===== src/rtl/fact_sched.sv =====
// Round-robin scheduler sharing one factorial unit between two requesters.
// Optional watchdog in WAIT: define FACT_SCHED_TIMEOUT_EN.
module fact_sched #(
   parameter int N_W     = 4,
   parameter int RES_W   = 32,
   parameter int MAX_N   = 12,
   parameter int TIMEOUT = 255
) (
   input  logic             clk,
   input  logic             rst_n,
   input  logic             req0,
   input  logic             req1,
   input  logic [N_W-1:0]   n0,
   input  logic [N_W-1:0]   n1,
   output logic             ack0,
   output logic             ack1,
   output logic [RES_W-1:0] result,
   output logic             err,
   output logic             f_go,
   output logic [N_W-1:0]   f_n,
   input  logic             f_done,
   input  logic [RES_W-1:0] f_result
);

   typedef enum logic [1:0] {S_IDLE, S_LAUNCH, S_WAIT, S_RESP} state_t;

   state_t             state_q, state_d;
   logic               owner_q, owner_d;
   logic               last_q, last_d;
   logic [N_W-1:0]     f_n_q, f_n_d;
   logic [RES_W-1:0]   result_q, result_d;
   logic               err_q, err_d;
   logic               gnt;
   logic [N_W-1:0]     n_sel;

`ifdef FACT_SCHED_TIMEOUT_EN
   localparam int CNT_W = $clog2(TIMEOUT + 1);
   logic [CNT_W-1:0]   cnt_q, cnt_d;
`endif

   always_comb begin
      // NOTE: every variable gets a default first so no path leaves it unassigned (no latches).
      state_d  = state_q;
      owner_d  = owner_q;
      last_d   = last_q;
      f_n_d    = f_n_q;
      result_d = result_q;
      err_d    = err_q;
`ifdef FACT_SCHED_TIMEOUT_EN
      cnt_d    = cnt_q;
`endif
      // On a tie the requester not granted last wins.
      gnt   = (req0 && req1) ? ~last_q : req1;
      n_sel = gnt ? n1 : n0;

      case (state_q)
         S_IDLE: begin
            if (req0 || req1) begin
               owner_d = gnt;
               f_n_d   = n_sel;
               if (n_sel > N_W'(MAX_N)) begin
                  result_d = '0;
                  err_d    = 1'b1;
                  state_d  = S_RESP;
               end else begin
                  state_d  = S_LAUNCH;
               end
            end
         end
         S_LAUNCH: begin
            state_d = S_WAIT;
`ifdef FACT_SCHED_TIMEOUT_EN
            cnt_d   = '0;
`endif
         end
         S_WAIT: begin
`ifdef FACT_SCHED_TIMEOUT_EN
            cnt_d = cnt_q + 1'b1;
`endif
            if (f_done) begin
               result_d = f_result;
               err_d    = 1'b0;
               state_d  = S_RESP;
            end
`ifdef FACT_SCHED_TIMEOUT_EN
            else if (cnt_d == CNT_W'(TIMEOUT)) begin
               result_d = '0;
               err_d    = 1'b1;
               state_d  = S_RESP;
            end
`endif
         end
         S_RESP: begin
            last_d  = owner_q;
            state_d = S_IDLE;
         end
         default: state_d = S_IDLE;
      endcase
   end

   // NOTE: sequential state uses non-blocking assignments so all flops update together.
   always_ff @(posedge clk or negedge rst_n) begin
      if (!rst_n) begin
         state_q  <= S_IDLE;
         owner_q  <= 1'b0;
         last_q   <= 1'b1;
         f_n_q    <= '0;
         result_q <= '0;
         err_q    <= 1'b0;
`ifdef FACT_SCHED_TIMEOUT_EN
         cnt_q    <= '0;
`endif
      end else begin
         state_q  <= state_d;
         owner_q  <= owner_d;
         last_q   <= last_d;
         f_n_q    <= f_n_d;
         result_q <= result_d;
         err_q    <= err_d;
`ifdef FACT_SCHED_TIMEOUT_EN
         cnt_q    <= cnt_d;
`endif
      end
   end

   assign f_go   = (state_q == S_LAUNCH);
   assign ack0   = (state_q == S_RESP) && !owner_q;
   assign ack1   = (state_q == S_RESP) &&  owner_q;
   assign f_n    = f_n_q;
   assign result = result_q;
   assign err    = err_q;

endmodule


===== config.mk =====
export PLATFORM = asap7
export DESIGN_NAME = fact_sched
export DESIGN_NICKNAME = d
export VERILOG_FILES = /design/src/rtl/fact_sched.sv
export SDC_FILE = /design/constraint.sdc
export NUM_CORES = 1
export LEC_CHECK = 0
export ABC_AREA = 1
export ABC_CLOCK_PERIOD_IN_PS = 565
export BUFFER_PORTS_ARGS = -buffer_cell BUFx4_ASAP7_75t_R
export CORE_MARGIN = 0.5
export CORE_UTILIZATION = 33
export CORNER = BC
export DETAILED_ROUTE_END_ITERATION = 6
export GPL_TIMING_DRIVEN = 0
export SLEW_MARGIN = 40
export SYNTH_ARGS = -nofsm -noshare
export SYNTH_HDL_FRONTEND = slang
export SYNTH_SLANG_ARGS = --single-unit

===== constraint.sdc =====
# times in ps, capacitances in fF
create_clock -name clk -period 565 [get_ports clk]
set_input_delay 113 -clock clk [delete_from_list [all_inputs] [get_ports clk]]
set_output_delay 113 -clock clk [all_outputs]
set_load 2 [all_outputs]

===== asap7_excerpts/config.mk =====
# From asap7/config.mk (excerpt)
# A value set with ?= is a default, which the design's own settings replace.
export DONT_USE_CELLS          = *x1p*_ASAP7* *xp*_ASAP7*
export DONT_USE_CELLS          += SDF* ICG*
export MIN_ROUTING_LAYER       ?= M2
export MIN_CLK_ROUTING_LAYER   ?= M4
export MAX_ROUTING_LAYER       ?= M7

===== asap7_excerpts/tech.lef =====
# From asap7/lef/asap7_tech_1x_201209.lef (excerpt)
LAYER M1
  TYPE ROUTING ;
  DIRECTION VERTICAL ;
  PITCH 0.036 ;
  WIDTH 0.018 ;
END M1
LAYER M2
  TYPE ROUTING ;
  DIRECTION HORIZONTAL ;
  WIDTH 0.018 ;
  PITCH 0.045 0.036 ;
END M2
LAYER M3
  TYPE ROUTING ;
  DIRECTION VERTICAL ;
  PITCH 0.036 ;
  WIDTH 0.018 ;
END M3
LAYER M4
  TYPE ROUTING ;
  DIRECTION HORIZONTAL ;
  PITCH 0.048 ;
  WIDTH 0.024 ;
END M4
LAYER M5
  TYPE ROUTING ;
  DIRECTION VERTICAL ;
  PITCH 0.048 ;
  WIDTH 0.024 ;
END M5
LAYER M6
  TYPE ROUTING ;
  DIRECTION HORIZONTAL ;
  PITCH 0.064 ;
  WIDTH 0.032 ;
END M6
LAYER M7
  TYPE ROUTING ;
  DIRECTION VERTICAL ;
  PITCH 0.064 ;
  WIDTH 0.032 ;
  TYPE ROUTING ;
  DIRECTION VERTICAL ;
END M7
# From asap7/lef/asap7sc7p5t_28_R_1x_220121a.lef (excerpt)
SITE asap7sc7p5t
  CLASS CORE ;
  SIZE 0.054 BY 0.270 ;
END asap7sc7p5t

===== asap7_excerpts/setRC.tcl =====
# From asap7/setRC.tcl (excerpt)
# Resistance in kohm and capacitance in fF, per um of wire. Final timing uses extracted values instead.
set_layer_rc -layer M2 -resistance 4.62311E-02 -capacitance 1.84542E-01
set_layer_rc -layer M3 -resistance 3.63251E-02 -capacitance 1.53955E-01
set_layer_rc -layer M4 -resistance 2.03083E-02 -capacitance 1.89434E-01
set_layer_rc -layer M5 -resistance 1.93005E-02 -capacitance 1.71593E-01
set_layer_rc -layer M6 -resistance 1.18619E-02 -capacitance 1.76146E-01
set_layer_rc -layer M7 -resistance 1.25311E-02 -capacitance 1.47030E-01
set_wire_rc -signal -resistance 3.23151E-02 -capacitance 1.73323E-01
set_wire_rc -clock -resistance 5.13971E-02 -capacitance 1.44549E-01

===== asap7_excerpts/cells.lib =====
/* Excerpt of the cell library that the flow read, with its values unchanged. Cells: for some kinds
   of gate, the type with the most instances after synthesis. It also covers part of the worst setup
   path after synthesis. Delay tables are given for some arcs of that path. Further tables are
   examples, with their first few index points only. Units and nominal conditions, the same in each
   file, are given once. Everything else is left out. */
/* asap7/lib/NLDM/asap7sc7p5t_INVBUF_RVT_FF_nldm_220122.lib.gz */
library (asap7sc7p5t_INVBUF_RVT_FF_nldm_211120) {
  delay_model : table_lookup;
  capacitive_load_unit (1,ff);
  leakage_power_unit : "1pW";
  time_unit : "1ps";
  voltage_unit : "1V";
  nom_temperature : 0;
  nom_voltage : 0.77;
  operating_conditions (PVT_0P77V_0C) {
    process : 1;
    temperature : 0;
    voltage : 0.77;
  }
  lu_table_template (delay_template_7x7_x1) {
    variable_1 : input_net_transition;
    variable_2 : total_output_net_capacitance;
  }
  cell (INVx1_ASAP7_75t_R) {
    area : 0.04374;
    leakage_power () {
      value : 32.6162;
    }
    pin (Y) {
      direction : output;
      function : "!A";
    }
    pin (A) {
      direction : input;
      capacitance : 0.683716;
    }
  }
  cell (INVx2_ASAP7_75t_R) {
    area : 0.05832;
    pin (Y) {
      direction : output;
      function : "!A";
      timing () {
        related_pin : "A";
        timing_sense : negative_unate;
        timing_type : combinational;
        cell_fall (delay_template_7x7_x1) {
          index_1 ("5, 10, 20, 40, 80, 160, 320");
          index_2 ("1.44, 2.88, 5.76, 11.52, 23.04, 46.08, 92.16");
          values ( \
            "4.47426, 6.20442, 9.5891, 16.3103, 29.6125, 56.3383, 109.688", \
            "5.5889, 7.70026, 11.1566, 17.8942, 31.1912, 57.9566, 111.218", \
            "7.02784, 9.84565, 14.151, 21.0103, 34.3626, 60.9401, 114.352", \
            "8.81972, 12.6278, 18.3764, 26.9845, 40.8532, 67.3162, 120.692", \
            "10.8972, 15.9492, 23.5895, 35.3561, 52.8341, 80.2448, 133.61", \
            "13.0908, 19.7824, 30.0078, 45.5245, 69.041, 104.484, 160.105", \
            "14.6247, 23.7224, 37.5652, 58.4144, 90.0868, 136.842, 207.862" \
          );
        }
      }
    }
    pin (A) {
      direction : input;
      capacitance : 1.32045;
    }
  }
}
/* asap7/lib/NLDM/asap7sc7p5t_OA_RVT_FF_nldm_211120.lib.gz */
library (asap7sc7p5t_OA_RVT_FF_nldm_211120) {
  cell (OAI21x1_ASAP7_75t_R) {
    area : 0.11664;
    leakage_power () {
      value : 91.5746;
    }
    pin (Y) {
      direction : output;
      function : "(!A1 * !A2) + (!B)";
    }
    pin (A1) {
      direction : input;
      capacitance : 1.23921;
    }
    pin (A2) {
      direction : input;
      capacitance : 1.07892;
    }
    pin (B) {
      direction : input;
      capacitance : 1.37889;
    }
  }
}
/* asap7/lib/NLDM/asap7sc7p5t_SIMPLE_RVT_FF_nldm_211120.lib.gz */
library (asap7sc7p5t_SIMPLE_RVT_FF_nldm_250407) {
  lu_table_template (delay_template_7x7) {
    variable_1 : input_net_transition;
    variable_2 : total_output_net_capacitance;
  }
  power_lut_template (power_template_7x7) {
    variable_1 : input_transition_time;
    variable_2 : total_output_net_capacitance;
  }
  cell (AND3x1_ASAP7_75t_R) {
    area : 0.08748;
    cell_leakage_power : 64.4823;
    leakage_power () {
      value : 64.4823;
    }
    pin (Y) {
      direction : output;
      function : "(A * B * C)";
    }
    pin (A) {
      direction : input;
      capacitance : 0.653322;
    }
    pin (B) {
      direction : input;
      capacitance : 0.612447;
    }
    pin (C) {
      direction : input;
      capacitance : 0.645417;
    }
  }
  cell (NAND2x1_ASAP7_75t_R) {
    area : 0.08748;
    cell_leakage_power : 73.0228;
    leakage_power () {
      value : 73.0228;
    }
    pin (Y) {
      direction : output;
      function : "(!A) + (!B)";
      timing () {
        related_pin : "B";
        timing_sense : negative_unate;
        timing_type : combinational;
        cell_fall (delay_template_7x7) {
          index_1 ("5, 10, 20, 40, 80, 160, 320");
          index_2 ("0.72, 1.44, 2.88, 5.76, 11.52, 23.04, 46.08");
          values ( \
            "5.07962, 6.60964, 9.56679, 15.401, 26.994, 50.1675, 96.4414", \
            "6.2146, 8.04685, 11.0664, 16.9149, 28.5445, 51.6913, 98.0291", \
            "7.52647, 9.95867, 13.8238, 19.9753, 31.6101, 54.7895, 101.113", \
            "9.01385, 12.2779, 17.3905, 25.3686, 37.7962, 60.9974, 107.375", \
            "10.4924, 14.7092, 21.5665, 32.2384, 48.427, 73.4517, 119.847", \
            "11.2839, 16.9624, 26.0131, 40.2937, 61.8858, 94.5008, 144.766", \
            "10.0819, 17.6799, 29.8127, 48.5209, 77.6413, 121.129, 186.739" \
          );
        }
      }
      internal_power () {
        related_pin : "B";
        rise_power (power_template_7x7) {
          index_1 ("5, 10, 20");
          index_2 ("0.72, 1.44");
          values ( \
            "0.258992, 0.283162", \
            "0.236216, 0.257186", \
            "0.228164, 0.240709" \
          );
        }
      }
    }
    pin (A) {
      direction : input;
      capacitance : 1.07898;
    }
    pin (B) {
      direction : input;
      capacitance : 1.08055;
    }
  }
}
/* asap7/lib/NLDM/asap7sc7p5t_SEQ_RVT_FF_nldm_220123.lib */
library (asap7sc7p5t_SEQ_RVT_FF_nldm_220123) {
  power_lut_template (passive_power_template_7x1) {
    variable_1 : input_transition_time;
  }
  cell (DFFASRHQNx1_ASAP7_75t_R) {
    area : 0.37908;
    leakage_power () {
      value : 190.671;
    }
    pin (QN) {
      direction : output;
      function : "IQN";
    }
    pin (CLK) {
      direction : input;
      capacitance : 0.503152;
      internal_power () {
        when : "(!D * !RESETN * !SETN * !QN)";
        rise_power (passive_power_template_7x1) {
          index_1 ("5, 10");
          values ( \
            "0.3345, 0.32966" \
          );
        }
      }
    }
    pin (D) {
      direction : input;
      capacitance : 0.623429;
    }
    pin (RESETN) {
      direction : input;
      capacitance : 0.802909;
    }
    pin (SETN) {
      direction : input;
      capacitance : 1.16446;
    }
    ff (IQN,IQNN) {
      clear : "!SETN";
      clocked_on : "CLK";
      next_state : "!D";
      preset : "!RESETN";
    }
  }
}

# == Yosys cells after proc, flatten, opt, wreduce, memory -nomap -nowiden ==
# Cells that the tools add are included.
# totals
out_inout_bits,40
input_bits,45
regBits,41
word_cells,38
# classes
bitwise,1
n_mux,14
n_eq_ne,6
order_cmp,1
n_reduce_logical,10
# ops
cell,count
$mux 32,3
$pmux 32 s2,1
$pmux 2 s4,1
$mux 2,3
$ne 2x2->1 const B,3
$eq 2x2->1 const B,2
$gt 4x4->1 const B,1
$mux 1,4
$mux 4,1
$reduce_and 2->1,2
$reduce_and 4->1,1
$logic_and 1x1->1,3
$eq 2x1->1 const B,1
$logic_not 2->1,1
$pmux 1 s2,1
$reduce_bool 2->1,1
$logic_not 1->1,1
$logic_or 1x1->1,1
$not 1->1,1

# == Longest topological paths before layout ==
# depth
depth_word,7
mapped_depth,10
mapped_depth_nobuf,8

# == Worst setup path before layout ==
# Ideal clock, no wire load.
# synth_path
kind,input -> register
from,input req0
to,register err_q (netlist: err)
cell_stages,10
required_time_ps,550.0
arrival_ps,245.6
n_path_buf,2
setup_slack_ps,304.4
setup_time_ps,15.0
cell_sequence,INVx2 OAI21x1 NAND2x1 NAND2x1 NAND2x1 OAI21x1 BUFx6f BUFx12f NAND2x1 AOI21x1
# synth_via
elab_chain_cells,6
word_cells_on_any_way,8
classes_between,order compare (1); eq/ne (2); mux (2); reduce/logical (3)
# synth_lines
item,line_no,text
from (decl),11,"input logic req0,"
$logic_and 1x1->1,53,gnt = (req0 && req1) ? ~last_q : req1;
$mux 1,53,
$mux 4,54,n_sel = gnt ? n1 : n0;
$gt 4x4->1,61,if (n_sel > N_W'(MAX_N)) begin
$ne 2x2->1 (no line),-,
$reduce_and 4->1 (no line) *,-,
to (signal assigned),119,err_q <= err_d;
to (decl),32,"logic err_q, err_d;"
# Mark *: on every way between the ends. The rest lies on a longest branch, timed or not.
# A chain may end at the register's enable or synchronous reset.

# == Worst setup path in the final report ==
# layout_path
from,register state_q[1]
to,output ack1
# layout_via
elab_chain_cells,2
# layout_lines
item,line_no,text
from (decl),27,"state_t state_q, state_d;"
from (signal assigned),114,state_q <= state_d;
$eq 2x2->1,128,assign ack1 = (state_q == S_RESP) && owner_q;
$logic_and 1x1->1,128,
to (decl),16,"output logic ack1,"
# Every way passes these cells.

# == The excerpt's cells in the synthesized netlist ==
# synth_cells_by_type
cell,count,total_area_um2
NAND2x1,55,4.811
INVx1,44,1.925
DFFASRHQNx1,41,15.542
OAI21x1,36,4.199
AND3x1,34,2.974
INVx2,2,0.117
types not in the excerpt (15),80,9.973
all cells,292,39.541

# == Worst setup path after synthesis, arc by arc ==
# Ideal clock, no wire load.
# synth_launch
kind,input -> register
input_arrival_ps,113.0
# synth_path_arcs
cell,pins,edges,input_slew_ps,output_load_fF,arc_delay_ps,t_out_ps
INVx2,A -> Y,rise -> fall,0.0,2.12,4.0,117.0
OAI21x1,A2 -> Y,fall -> rise,5.3,6.47,22.4,139.4
NAND2x1,B -> Y,rise -> fall,44.0,2.38,16.0,155.4
NAND2x1,A -> Y,fall -> rise,21.3,1.70,15.8,171.2
NAND2x1,A -> Y,rise -> fall,18.1,1.87,10.3,181.4
OAI21x1,A1 -> Y,fall -> rise,14.0,1.33,11.9,193.4
BUFx6f,A -> Y,rise -> rise,15.2,12.05,18.9,212.3
BUFx12f,A -> Y,rise -> rise,15.6,13.83,17.2,229.5
NAND2x1,B -> Y,rise -> fall,11.9,1.09,7.5,237.0
AOI21x1,A2 -> Y,fall -> rise,10.7,0.62,8.6,245.6
# synth_path_end
arrival_ps,245.6
required_time_ps,550.0
setup_slack_ps,304.4

==> flow_summary.json <==
{
  "stdcell_area_um2": 52.9,
  "grt_pass1_wl_um": 1240,
  "rsz0062_at_grt": "no",
  "grt_pass1_vias": 2789,
  "detailed_place_hpwl_um": 583,
  "max_stage_delay_ps": 53,
  "post_cts_resized": 0,
  "skew_ps": 3.24,
  "outcome": "complete, no violations",
  "yosys-top-cells-area": "DFFASRHQNx1 (39%), NAND3x1 (13%), NAND2x1 (12%), OAI21x1 (11%), AND3x1 (7.5%)",
  "io_buffer_count": 84,
  "final_net_count": 468,
  "cts_setup_buffers": 0,
  "drtAntennaViolNets": 0,
  "pwr-share-seq_pct": 24.1,
  "min_period_ps": 299,
  "syn_inst": 292,
  "num_io_pins": 85,
  "power.leakage_uw": 0.0275,
  "synth_cell_types": 21,
  "syn_area_um2": 39.5,
  "die_h_um": 11.9,
  "cp.arrival_ps": 186,
  "drt_iter0_markers": 54,
  "area_delta_synth_final_pct": 33.9,
  "clock_latency_ps": 43,
  "cts.clk_slew.worst_paths_ps": 18,
  "drive_above_1_share_pct": 28.2,
  "yosys.area.top_type": "DFFASRHQNx1",
  "rows": 40,
  "grtUsageTotal_pct": 7.05,
  "drtPass1Iterations": 3,
  "m4_usage_pct": 2.71,
  "postCtsHoldBufs": 0,
  "powerDensity_nw_per_um2": 14600,
  "finalMaxSlewViolations": 0,
  "cts_buffer_depth": 2,
  "yosysWarnings": 1,
  "p_sw_uw": 360,
  "core_area_um2": 117,
  "synth.most_common_cell": "NAND2x1",
  "dieWidth_um": 11.9,
  "synth_top_area_share_pct": 39.3,
  "path_class": "reg2out",
  "routed_wl_um": 782,
  "crit_fanout": 10,
  "busiest_layer": "M2",
  "setup_tns_ps": 0,
  "cts_tree": "built",
  "cp.required_ps": 452,
  "hold_viol": 0,
  "die_area_um2": 143,
  "combPwrFrac_pct": 67.1,
  "vias": 2803,
  "crit_chain": "INVx1 > BUFx2 > NAND2x1 > NOR2x1 > BUFx4",
  "overflow": 0,
  "start_kind": "register",
  "yosysSeqAreaShare_pct": 39.3,
  "wl_per_cell_um": 1.56,
  "end_kind": "output pin",
  "irDropWorstVdd_mv": 4.84,
  "clock-root-buffer": "BUFx4",
  "start_util_pct": 33.7,
  "routed_via_density": 5.58,
  "ys_ff_latch": 41,
  "fmaxAchievable_mhz": 3350,
  "place_area_um2": 52.2,
  "gp_congestion": 0.522,
  "cts.sinks": 41,
  "hp-class": "reg2reg",
  "path_buf_inv": 3,
  "cts-buffers-inserted": 5,
  "intPower_uw": 413,
  "route.detailed.drc": 0,
  "cpMaxStageDelayCell": "DFFASRHQNx1",
  "gr-usage-m2_pct": 15.7,
  "ys.flop_type": "DFFASRHQNx1",
  "setup_viol": 0,
  "use_m3_pct": 14.0,
  "num_antenna_cells": 0,
  "async_reset_ff_share_pct": 100,
  "synth.avg_cell_area_um2": 0.135,
  "worst_slew_pin_slew_ps": 84.9,
  "h-tree-depth": 2,
  "grt_max_degree": 42,
  "path_delay_family": "buffers and inverters",
  "clkPwrFrac_pct": 8.8,
  "drv_cap": 0,
  "switching_share_pct": 46.6,
  "final_util_pct": 45.2,
  "maxSlewHeadroom_pct": 73.5,
  "synthTopCellsByCount": "NAND2x1 (55), INVx1 (44), DFFASRHQNx1 (41)",
  "finalCritPeriodShare_pct": 52.9
}
[cells in the final DEF, fill, tap and decap left out]
cell type	instances
BUFx12	1
NAND2x1	55
BUFx3	6
NOR2x1	8
OA21x2	1
TIEHIx1	41
AND2x2	2
NOR2x2	1
AO21x1	7
OR3x1	1
BUFx6f	2
BUFx2	10
BUFx4	89
AND3x1	34
OAI21x1	36
INVx2	2
INVx1	44
BUFx12f	3
AOI22x1	1
DFFASRHQNx1	41
AOI21x1	3
INVx3	2
NAND3x1	32
[final timing paths]
path | slack [ps] | to | cells after the start | start
worst max register to register | 347 | result[11] | 10 | last_q
worst max-delay path | 266 | ack1 | 5 | state_q[1]
max in group asynchronous | 448 | last_q | 1 | rst_n
min in group asynchronous | 82 | f_n[1] | 1 | rst_n
worst min register to register | 40 | err | 1 | err
worst min-delay path | 40 | err | 1 | err
[kinds of logic (layout without fill, tap and decap cells)]
family | after synthesis | after routing | synth area share, %
AO/OA/AOI/OAI | 48 | 48 | 13.7
flip-flops | 41 | 41 | 39.3
buffers and inverters | 69 | 159 | 11.4
AND/OR/NAND/NOR | 133 | 133 | 35.5
other | 1 | 41 | 0.111
[metrics by stage]
stage / setup WS [ps] / hold WS [ps] / instances / total power, uW
floorplan: 304 / 38.1 / 332 / 582
global placement: 272 / 39.8 / 496 / 711
detailed placement: 270 / 39.6 / 496 / 714
CTS: 267 / 40.4 / 502 / 783
global route: 259 / 40.8 / 502 / 805
finish: 266 / 40.2 / 502 / 774
[layer usage]
layer	vias to the layer above	routed length, um
M4	45	69
M6	0	0
M3	134	377
M7	-	0
M1	1140	-
M2	1484	305
M5	0	29
[state kept, by name, summed over array words and instances (netlist names)]
register  flops
err           1
owner_q       1
state_q       2
f_n           4
last_q        1
result       32
[final cells by class]
cell class	instances	area [um2]
tap	80	2.33
fill	641	64.3
timing repair buffer	84	8.57
sequential	41	15.5
multi-input combinational	181	19.4
tie	41	1.79
clock buffer	6	0.744
inverter	48	2.19
buffer	21	2.33
[power by group through the flow]
| stage | Clock, uW | Sequential, uW | Combinational (uW) |
|---|---|---|---|
| floorplan | 0 | 187 | 395 |
| global placement | 0 | 189 | 522 |
| detailed placement | 0 | 190 | 525 |
| CTS | 70.0 | 187 | 526 |
| global route | 72.4 | 189 | 544 |
| finish | 67.9 | 186 | 520 |
(Power assumes the default switching activity.)
